<file path="src/rtl/mfcc_context_feeder_pkg.sv">
// Shared constants for the MFCC front end, this context feeder and the
// word-detect DNN, plus the stream FSM state type used by the feeder.
// No ports (package).
package mfcc_context_feeder_pkg;

  localparam int MFCC_DW    = 20;  // coefficient / DNN input word width
  localparam int MFCC_NCOEF = 13;  // coefficients per frame
  localparam int DNN_CTX    = 5;   // frames per context window
  localparam int DNN_IN_GAP = 21;  // cycles between DNN input words

  // Address width of a context store holding ctx+1 frames of ncoef words.
  function automatic int ctx_addr_w(input int ctx, input int ncoef);
    return $clog2((ctx + 1) * ncoef);
  endfunction

  typedef enum logic [1:0] {
    ST_IDLE     = 2'd0,
    ST_READ     = 2'd1,
    ST_WAIT_GAP = 2'd2
  } stream_state_t;

endpackage

</file>
<file path="src/rtl/mfcc_context_feeder_context_ram.sv">
// Simple dual-port frame store: one write port, one read port with a
// registered read that only updates when re=1, so rdata holds its value
// between reads. The array has no reset; the read register does.
// Ports: clk, rst (async, active-high, read register only),
//        we/waddr/wdata (write), re/raddr (read request), rdata (read data).
module context_ram #(
  parameter int DW    = 20,
  parameter int DEPTH = 78,
  parameter int AW    = 7
) (
  input  logic          clk,
  input  logic          rst,
  input  logic          we,
  input  logic [AW-1:0] waddr,
  input  logic [DW-1:0] wdata,
  input  logic          re,
  input  logic [AW-1:0] raddr,
  output logic [DW-1:0] rdata
);

  logic [DW-1:0] mem [DEPTH];

  always_ff @(posedge clk) begin
    if (we) mem[waddr] <= wdata;
  end

  always_ff @(posedge clk or posedge rst) begin
    if (rst)     rdata <= '0;
    else if (re) rdata <= mem[raddr];
  end

endmodule

</file>
<file path="src/rtl/mfcc_context_feeder.sv">
// Collects MFCC frames into a ring of CTX+1 frame slots and, after every
// completed frame once CTX frames are held, streams the CTX most recent
// frames (oldest first, coef 0..NCOEF-1) to the DNN, one word every GAP
// cycles.
// Ports: clk, reset (async, active-high)
//        coef_in/coef_dv          - incoming coefficients
//        vec_out/dv_out           - context word stream to the DNN
//        frame_start              - marks the first word of a window
//        busy                     - window stream in progress
//        overrun                  - pulse when an input coefficient is dropped
module mfcc_context_feeder
  import mfcc_context_feeder_pkg::*;
#(
  parameter int DW    = MFCC_DW,
  parameter int NCOEF = MFCC_NCOEF,
  parameter int CTX   = DNN_CTX,
  parameter int GAP   = DNN_IN_GAP
) (
  input  logic          clk,
  input  logic          reset,
  input  logic [DW-1:0] coef_in,
  input  logic          coef_dv,
  output logic [DW-1:0] vec_out,
  output logic          dv_out,
  output logic          frame_start,
  output logic          busy,
  output logic          overrun
);

  localparam int NSLOT = CTX + 1;
  localparam int DEPTH = NSLOT * NCOEF;
  localparam int AW    = ctx_addr_w(CTX, NCOEF);
  localparam int SW    = $clog2(NSLOT);
  localparam int CW    = $clog2(NCOEF);
  localparam int TOTAL = CTX * NCOEF;
  localparam int WW    = $clog2(TOTAL + 1);
  localparam int GW    = $clog2(GAP);
  localparam int FW    = $clog2(CTX + 1);

  localparam logic [SW-1:0] LAST_SLOT = SW'(CTX);
  localparam logic [CW-1:0] LAST_COEF = CW'(NCOEF - 1);
  localparam logic [WW-1:0] TOTAL_W   = WW'(TOTAL);
  localparam logic [FW-1:0] CTX_F     = FW'(CTX);
  // READ cycle plus GAP-1 wait cycles; the counter runs GAP-2 down to 0.
  localparam logic [GW-1:0] GAP_LOAD  = GW'(GAP - 2);

  function automatic logic [SW-1:0] slot_inc(input logic [SW-1:0] s);
    return (s == LAST_SLOT) ? '0 : s + 1'b1;
  endfunction

  // Write side
  logic [SW-1:0] wslot_reg;
  logic [CW-1:0] cidx_reg;
  logic [FW-1:0] fcount_reg;
  // Read side
  stream_state_t state_reg;
  logic [SW-1:0] rslot_reg;
  logic [CW-1:0] ridx_reg;
  logic [WW-1:0] wcnt_reg;
  logic [GW-1:0] gap_reg;
  logic          pending_reg;

  logic          drop, accept, frame_done, trigger, stream_last, restart;
  logic [SW-1:0] wslot_next, oldest_slot;
  logic [FW-1:0] fcount_next;
  logic [AW-1:0] waddr, raddr;
  logic          re;

  // Once a further frame is pending behind a running stream, the only slot
  // free for writing is the one being read, so new input must be dropped.
  assign drop        = coef_dv && pending_reg && busy;
  assign accept      = coef_dv && !drop;
  assign frame_done  = accept && (cidx_reg == LAST_COEF);
  assign wslot_next  = frame_done ? slot_inc(wslot_reg) : wslot_reg;
  // The slot after the next write slot is the oldest of the CTX most recent
  // complete frames (the ring has exactly one spare slot).
  assign oldest_slot = slot_inc(wslot_next);
  assign fcount_next = (frame_done && fcount_reg != CTX_F) ? fcount_reg + 1'b1 : fcount_reg;
  assign trigger     = frame_done && (fcount_next == CTX_F) && !busy;
  // First WAIT_GAP cycle after the final READ is the last dv_out cycle.
  assign stream_last = (state_reg == ST_WAIT_GAP) && (wcnt_reg == TOTAL_W);
  // A frame finishing on the last dv_out cycle is treated like a pending one.
  assign restart     = stream_last && (pending_reg || frame_done);

  assign waddr = AW'(wslot_reg) * AW'(NCOEF) + AW'(cidx_reg);
  assign raddr = AW'(rslot_reg) * AW'(NCOEF) + AW'(ridx_reg);
  assign re    = (state_reg == ST_READ);

  always_ff @(posedge clk or posedge reset) begin
    if (reset) begin
      wslot_reg  <= '0;
      cidx_reg   <= '0;
      fcount_reg <= '0;
    end else begin
      if (accept) cidx_reg <= frame_done ? '0 : cidx_reg + 1'b1;
      wslot_reg  <= wslot_next;
      fcount_reg <= fcount_next;
    end
  end

  always_ff @(posedge clk or posedge reset) begin
    if (reset) begin
      state_reg   <= ST_IDLE;
      rslot_reg   <= '0;
      ridx_reg    <= '0;
      wcnt_reg    <= '0;
      gap_reg     <= '0;
      pending_reg <= 1'b0;
      busy        <= 1'b0;
      dv_out      <= 1'b0;
      frame_start <= 1'b0;
      overrun     <= 1'b0;
    end else begin
      dv_out      <= 1'b0;
      frame_start <= 1'b0;
      overrun     <= drop;

      if (restart)                 pending_reg <= 1'b0;
      else if (frame_done && busy) pending_reg <= 1'b1;

      case (state_reg)
        ST_IDLE: begin
          if (trigger) begin
            state_reg <= ST_READ;
            busy      <= 1'b1;
            rslot_reg <= oldest_slot;
            ridx_reg  <= '0;
            wcnt_reg  <= '0;
          end
        end
        ST_READ: begin
          dv_out      <= 1'b1;
          frame_start <= (wcnt_reg == '0);
          wcnt_reg    <= wcnt_reg + 1'b1;
          gap_reg     <= GAP_LOAD;
          state_reg   <= ST_WAIT_GAP;
          if (ridx_reg == LAST_COEF) begin
            ridx_reg  <= '0;
            rslot_reg <= slot_inc(rslot_reg);
          end else begin
            ridx_reg  <= ridx_reg + 1'b1;
          end
        end
        ST_WAIT_GAP: begin
          if (stream_last) begin
            if (restart) begin
              // busy stays high: the next window follows back to back
              state_reg <= ST_READ;
              rslot_reg <= oldest_slot;
              ridx_reg  <= '0;
              wcnt_reg  <= '0;
            end else begin
              state_reg <= ST_IDLE;
              busy      <= 1'b0;
            end
          end else if (gap_reg == '0) begin
            state_reg <= ST_READ;
          end else begin
            gap_reg <= gap_reg - 1'b1;
          end
        end
        default: state_reg <= ST_IDLE;
      endcase
    end
  end

  context_ram #(
    .DW    (DW),
    .DEPTH (DEPTH),
    .AW    (AW)
  ) u_ram (
    .clk   (clk),
    .rst   (reset),
    .we    (accept),
    .waddr (waddr),
    .wdata (coef_in),
    .re    (re),
    .raddr (raddr),
    .rdata (vec_out)
  );

endmodule
</file>
<file path="config.mk">
export PLATFORM = asap7
export DESIGN_NAME = mfcc_context_feeder
export DESIGN_NICKNAME = d
export VERILOG_FILES = /design/src/rtl/mfcc_context_feeder_pkg.sv /design/src/rtl/mfcc_context_feeder_context_ram.sv /design/src/rtl/mfcc_context_feeder.sv
export SDC_FILE = /design/constraint.sdc
export NUM_CORES = 1
export LEC_CHECK = 0
export BUFFER_PORTS_ARGS = -buffer_cell BUFx2_ASAP7_75t_R
export CAP_MARGIN = 20
export CORE_ASPECT_RATIO = 1.4
export CORE_MARGIN = 1.2
export CORE_UTILIZATION = 34
export CORNER = BC
export DETAILED_ROUTE_END_ITERATION = 7
export SLEW_MARGIN = 20
export SYNTH_ARGS = -nofsm -noshare
export SYNTH_HDL_FRONTEND = slang
export SYNTH_SLANG_ARGS = --single-unit
</file>
<file path="constraint.sdc">
# times in ps, capacitances in fF
create_clock -name clk -period 510 [get_ports clk]
set_clock_uncertainty 20 [all_clocks]
set_input_delay 102 -clock clk [delete_from_list [all_inputs] [get_ports clk]]
set_output_delay 102 -clock clk [all_outputs]
set_load 3 [all_outputs]
</file>
==> results.md, run 1 <==
* Status: finished, final reports clean
* Total Routed Length at 28.2 mm
* Global-route track usage on M4 at 0.0136
* DR WL M3 at roughly 15 mm
* Initial detailed-routing violation count at 1869
* Proportion of layout cells with a drive suffix above 1 at 0.171
* Final core occ at 0.350
* Antenna Violating Nets Remaining at 0
* GR Layer Usage M3 at 0.205
* Cell at the root of the clock tree: BUFx16f_ASAP7_75t_R
* M2 global-route usage at 0.202
* Most frequent standard cell in the layout excluding fill and tap cells: AO21x1_ASAP7_75t_R
* Post-route clock period utilization at 0.959
* Count of distinct cell types in the synthesized netlist at 41
* Register bit count reported by yosys at between 1.5k and 2k
* Yosys warning total at 1
* M4 wire length at about 2.2 mm
* Number of instances resized during post-cts repair at 0
* Pre-Repair DR Iteration Count at 5
* TritonCTS clock tree: done
* Headroom to the max-slew limit at 0.221
* Average via count per standard cell at approximately 8.3
* # rows at 250
* Post-synthesis to final-layout area growth at 2.34%
* DP Wirelength at ~18 mm
* Clock buffer count from CTS at 76
* XOR/XNOR share of the synthesized area at 0.00345
* Post-synthesis simple-gate area fraction at 0.231
* List of cells traversed by the critical path: BUFx3, XNOR2x2, BUFx3, BUFx6f, AOI211x1, OR3x1, OA211x2, OR4x1, OA211x2
* Asr flop ratio synth at 0.0347
* Clk Latency, worst-skew pair at a little over 90 ps
* Setup repair after global routing missed its margin: no
* Highest achievable clock rate at a little over 2000 MHz
* Crit path DAT at about 550 ps
* Routed length on M2 at 10.4 mm
* Clk buf depth at 3
* Max_cap viols at 0
* Sequential area share after synthesis at 0.427
* Setup-failing EPs final at 0
* Fill cell instance count of the final layout at roughly 15k
* Routed via count at approximately 75k
* Sum of negative setup slack at 0 ps
* Most used flip-flop cell after synthesis: DFFHQNx1_ASAP7_75t_R
* Hold bufs inserted after CTS at 2
* Gate Count Post-Synth at just under 9k
* Floorplan Core Area at about 0.0033 mm²
* Minimum clock period at just under 500 ps
* Die Height at about 70 µm
* Combined flip-flop and latch cell area at between 400 and 500 µm²
* Clock edge transition at the registers on the reported setup and hold paths at about 18 ps
* Total routing resource utilization after global routing at 0.0909
* Fraction of the mapped netlist area in compound gates at 0.244
* Path class of the lowest-slack min-delay path: flip-flop to flip-flop
* DRC errors left at 0
* Largest family of logic cells by synthesized area: compound AO/OA/AOI/OAI gates
* Max reg flops at roughly 1.6k
* Number of hold violations in the final report at 0
* Wire length of the first global-routing pass at 40.6 mm
* Starting density of the core at 0.342
* Synthesized cell area at between 0.001 and 0.0015 mm²
* Fraction of the mapped netlist area in adder cells at 0.000785
* Worst VDD drop at between 4000 and 5000 µV
* Tightest Pin Transition at 249 ps
* Number of slew-limit violations in the final report at 0
* Chip Width at approximately 50 µm
* Overall overflow remaining after global route at 0
* Top Usage Layer GRT: M3
* Power per cell area at roughly 7900 mW/mm²
* Cell at the slowest stage of the critical path: XNOR2x2_ASAP7_75t_R
* Category of the worst setup path capture point: flip-flop
* Diode insertion count for antenna repair at 0
* Count of pins on the block boundary at 47
* Syn Area/Cell at between 0.1 and 0.15 µm²
* Most used cells in the layout excluding fill and tap cells: AO21x1_ASAP7_75t_R (1793), NOR2x1_ASAP7_75t_R (1651), DFFHQNx1_ASAP7_75t_R (1560)
* Average wire per standard cell at 3.10 µm
* Maximum number of pins on one net before global-route repair at between 90 and 100
* Leakage Power at 791 nW
* Via count of the first global-routing pass at ~66k
* Sinks on the clock net at between 1.5k and 2k
* Worst path required time at 566 ps
* Startpoint kind of the worst setup timing path: flip-flop
* Worst Setup Path Type: flip-flop to flip-flop
* Total number of nets in the final design at approximately 8.4k
* Crit-path max FO at 47
* Multi-input combinational cell area at between 500 and 600 µm²
* DIE AREA at between 0.003 and 0.004 mm²
* Final Wtd Congestion at between 0.5 and 0.6
* CTS H-tree depth at 3
* Max stage delay on crit path at 68 ps
* Post-CTS setup buffer count at 0
* Port Buffers at between 40 and 50
==> logic make-up after synthesis <==
kind of cell / after synthesis
and+or+nand+nor: 2868
adders and majority gates: 5
xor gates and xnor gates: 24
buffers and inverters: 1618
AOI/OAI and AO/OA: 2725
other: 1
DFF: 1616
==> area by class of cell <==
class / count / area share
Clock buffer: 118 / 0.0367
Clock inverter: 20 / 0.00300
Inverter: 742 / 0.0285
Multi-Input combinational cell: 5622 / 0.468
Sequential cell: 1616 / 0.417
Tap cell: 626 / 0.0160
Tie cell: 56 / 0.00215
Timing Repair Buffer: 307 / 0.0279
==> synth_stat cells (29+ instances only) <==
| cell type | number | area (µm²) |
|---|---|---|
| OR3x1_ASAP7_75t_R | 61 | 5.34 |
| AO21x1_ASAP7_75t_R | 1793 | 157 |
| NOR2x1_ASAP7_75t_R | 1651 | 144 |
| BUFx3_ASAP7_75t_R | 98 | 8.57 |
| AND2x2_ASAP7_75t_R | 92 | 8.05 |
| AND4x1_ASAP7_75t_R | 88 | 8.98 |
| OR4x1_ASAP7_75t_R | 269 | 27.5 |
| INVx1_ASAP7_75t_R | 739 | 32.3 |
| AND4x2_ASAP7_75t_R | 40 | 4.67 |
| NAND2x1_ASAP7_75t_R | 613 | 53.6 |
| DFFHQNx1_ASAP7_75t_R | 1560 | 455 |
| BUFx6f_ASAP7_75t_R | 88 | 12.8 |
| AOI21x1_ASAP7_75t_R | 29 | 3.38 |
| AOI211x1_ASAP7_75t_R | 60 | 10.5 |
| OR2x2_ASAP7_75t_R | 30 | 2.62 |
| OA211x2_ASAP7_75t_R | 747 | 87.1 |
| BUFx2_ASAP7_75t_R | 688 | 50.2 |
| DFFASRHQNx1_ASAP7_75t_R | 56 | 21.2 |
==> path summary, 6_finish.rpt <==
check	endpoint	depth (start not counted)	startpoint	slack (ps)
worst max-delay path	u_ram.rdata[8]	9	rslot_reg[0]	21
worst min-delay path	gap_reg[3]	1	gap_reg[3]	22
worst max register to register	u_ram.rdata[8]	9	rslot_reg[0]	21
worst min register to register	gap_reg[3]	1	gap_reg[3]	22
max in group asynchronous	pending_reg	3	reset	390
min in group asynchronous	u_ram.rdata[13]	2	reset	32
==> metal layers <==
metal,part of all wire,up-vias
M3,0.53,3981
M2,0.37,42500
M5,0.025,4
M1,-,28600
M4,0.078,290
M7,0,-
M6,0.00053,0
==> power breakdown <==
part | total (mW) | internal (mW) | switching [mW]
logic | 0.125 | 0.0153 | 0.109
clock network | 4.24 | 2.48 | 1.76
registers | 4.68 | 4.68 | 0.0000511
total | 9.05 | 7.18 | 1.87
==> stage by stage <==
step | cells | total power, mW | setup WS, ps | cell area, µm² | hold slack [ps]
detailed placement | 8966 | 4.99 | 55.2 | 1100 | 21.7
floorplan | 8912 | 4.95 | 125 | 1120 | 19.4
global placement | 8965 | 4.99 | 56.6 | 1100 | 20.3
global route | 9107 | 9.19 | 20.7 | 1140 | 18.1
finish | 9107 | 9.05 | 21.0 | 1140 | 21.8
CTS | 9106 | 9.09 | 51.7 | 1140 | 5.51
==> critical path, delay by kind of cell, from the launching register on <==
kind | cells | cell delay, ps
AOI/OAI and AO/OA | 3 | 98
xor gates and xnor gates | 1 | 68
buffers and inverters | 3 | 96
DFF | 1 | 47
and+or+nand+nor | 2 | 59
No activity file was read; power rests on OpenSTA's default activity.
==> inputs of run 2 (changes only) <==
--- a/config.mk
+++ b/config.mk
@@ -7,11 +7,14 @@
 export LEC_CHECK = 0
 export BUFFER_PORTS_ARGS = -buffer_cell BUFx2_ASAP7_75t_R
 export CAP_MARGIN = 20
+export CELL_PAD_IN_SITES_DETAIL_PLACEMENT = 1
+export CELL_PAD_IN_SITES_GLOBAL_PLACEMENT = 1
 export CORE_ASPECT_RATIO = 1.4
 export CORE_MARGIN = 1.2
 export CORE_UTILIZATION = 34
 export CORNER = BC
 export DETAILED_ROUTE_END_ITERATION = 7
+export PLACE_DENSITY_LB_ADDON = 0.1
 export SLEW_MARGIN = 20
 export SYNTH_ARGS = -nofsm -noshare
 export SYNTH_HDL_FRONTEND = slang
==> results.md, run 2 (synthesis gave the netlist of run 1 again) <==
* Count of pins on the block boundary at 47
* Most frequent standard cell in the layout excluding fill and tap cells: AO21x1_ASAP7_75t_R
* Max_cap viols at 0
* DIE AREA at roughly 0.0036 mm²
* Number of hold violations in the final report at 0
* # rows at between 200 and 300
* Worst Setup Path Type: flip-flop to flip-flop
* Routed via count at about 75k
* Most used cells in the layout excluding fill and tap cells: AO21x1_ASAP7_75t_R (1793), NOR2x1_ASAP7_75t_R (1651), DFFHQNx1_ASAP7_75t_R (1560)
* Leakage Power at about 810 nW
* TritonCTS clock tree: done
* Max reg flops at ~1.6k
* Average via count per standard cell at 8.15
* Cell at the root of the clock tree: BUFx16f_ASAP7_75t_R
* Post-CTS setup buffer count at 0
* Starting density of the core at 0.342
* Clk Latency, worst-skew pair at 89 ps
* Multi-input combinational cell area at roughly 530 µm²
* Average wire per standard cell at 3.44 µm
* Startpoint kind of the worst setup timing path: flip-flop
* Antenna Violating Nets Remaining at 0
* Overall overflow remaining after global route at 0
* Tightest Pin Transition at roughly 210 ps
* Maximum number of pins on one net before global-route repair at between 70 and 80
* Post-DP Area at roughly 0.0011 mm²
* Highest achievable clock rate at a little over 2000 MHz
* Top Usage Layer GRT: M2
* Total routing resource utilization after global routing at 0.103
* Final Wtd Congestion at about 0.56
* Crit-path max FO at between 70 and 80
* Fill cell instance count of the final layout at ~18k
* Crit path DAT at 558 ps
* Dpl cells at 9060
* Path class of the lowest-slack min-delay path: flip-flop to flip-flop
* DRC errors left at 0
* Wire length of the first global-routing pass at ~45 mm
* Total number of nets in the final design at between 8k and 9k
* Clk buf depth at 3
* Proportion of layout cells with a drive suffix above 1 at 0.182
* Number of slew-limit violations in the final report at 0
* Final Non-Filler Cells at 9221
* Combined flip-flop and latch cell area at around 480 µm²
* Post-synthesis to final-layout area growth at 3.56%
* Final setup margin at 13.8 ps
* Post-Place Setup Slack at between 40 and 50 ps
* DR WL M3 at about 17 mm
* Status: finished, final reports clean
* Chip Width at approximately 51 µm
* Total Routed Length at 31.7 mm
* Clock buffer count from CTS at 86
* M4 wire length at approximately 1.4 mm
* Via count of the first global-routing pass at between 60k and 70k
* DP Wirelength at roughly 21 mm
* Worst VDD drop at approximately 3900 µV
* M2 global-route usage at 0.236
* Port Buffers at 46
* Setup-failing EPs final at 0
* Minimum clock period at 496 ps
* Die Height at between 70 and 80 µm
* Final core occ at 0.354
* Clock edge transition at the registers on the reported setup and hold paths at roughly 14 ps
* Worst slack on hold paths at ~23 ps
* Setup repair after global routing missed its margin: no
* Floorplan Core Area at 0.00326 mm²
* CTS H-tree depth at 3
* Sum of negative setup slack at 0 ps
* Global-route track usage on M4 at 0.0119
* Total power at approximately 9.4 mW
* Routed length on M2 at roughly 13 mm
* Total non-filler cell area in the finished layout at approximately 0.0012 mm²
* Post-route clock period utilization at 0.973
* Diode insertion count for antenna repair at 0
* Initial detailed-routing violation count at approximately 1.6k
* Pre-Repair DR Iteration Count at 5
* Worst path required time at about 570 ps
* Sinks on the clock net at approximately 1.6k
* Category of the worst setup path capture point: flip-flop
* GR Layer Usage M3 at 0.233
* Headroom to the max-slew limit at 0.351
* Power per cell area at between 8000 and 9000 mW/mm²
[run 2: layout make-up]
class | count | area share
Timing Repair Buffer | 403 | 0.0358
Multi-Input combinational cell | 5622 | 0.463
Clock inverter | 20 | 0.00172
Tie cell | 56 | 0.00212
Clock buffer | 136 | 0.0410
Inverter | 742 | 0.0282
Tap cell | 626 | 0.0158
Sequential cell | 1616 | 0.412
[run 2: final timing paths]
| kind | from | end | slack [ps] | cells after the start |
|---|---|---|---|---|
| setup / recovery | ridx_reg[1] | u_ram.rdata[17] | 14 | 10 |
| hold / removal | gap_reg[3] | gap_reg[3] | 23 | 1 |
| setup reg to reg | ridx_reg[1] | u_ram.rdata[17] | 14 | 10 |
| hold reg to reg | gap_reg[3] | gap_reg[3] | 23 | 1 |
| max in group asynchronous | reset | gap_reg[0] | 355 | 5 |
| min in group asynchronous | reset | pending_reg | 31 | 4 |
[run 2: metal layers]
metal,vias up,share of wire
M7,-,0
M5,0,0.013
M6,0,0
M1,28800,-
M3,2226,0.53
M2,43900,0.41
M4,186,0.044
[run 2: worst max-delay path, cell delays in order, from the launching register on]
cell	delay, ps
DFFASRHQNx1_ASAP7_75t_R	49
INVx1_ASAP7_75t_R	23
FAx1_ASAP7_75t_R	85
BUFx6f_ASAP7_75t_R	28
BUFx6f_ASAP7_75t_R	26
OA211x2_ASAP7_75t_R	53
OR4x1_ASAP7_75t_R	26
OA211x2_ASAP7_75t_R	29
OA33x2_ASAP7_75t_R	36
OA221x2_ASAP7_75t_R	26
OA211x2_ASAP7_75t_R	24
[run 2: timing repair]
item | in CTS | in global routing
hold buffers | 4 | 0
hold endpoints to repair | 3 | 0
gates resized for setup | 0 | 0
[run 2: where the power goes]
part | leakage, nW | switching [mW] | total (mW) | internal [mW]
registers | 199 | 0.0000515 | 4.69 | 4.69
clock network | 49.5 | 1.81 | 4.59 | 2.79
logic | 559 | 0.114 | 0.133 | 0.0190
total | 808 | 1.92 | 9.42 | 7.50
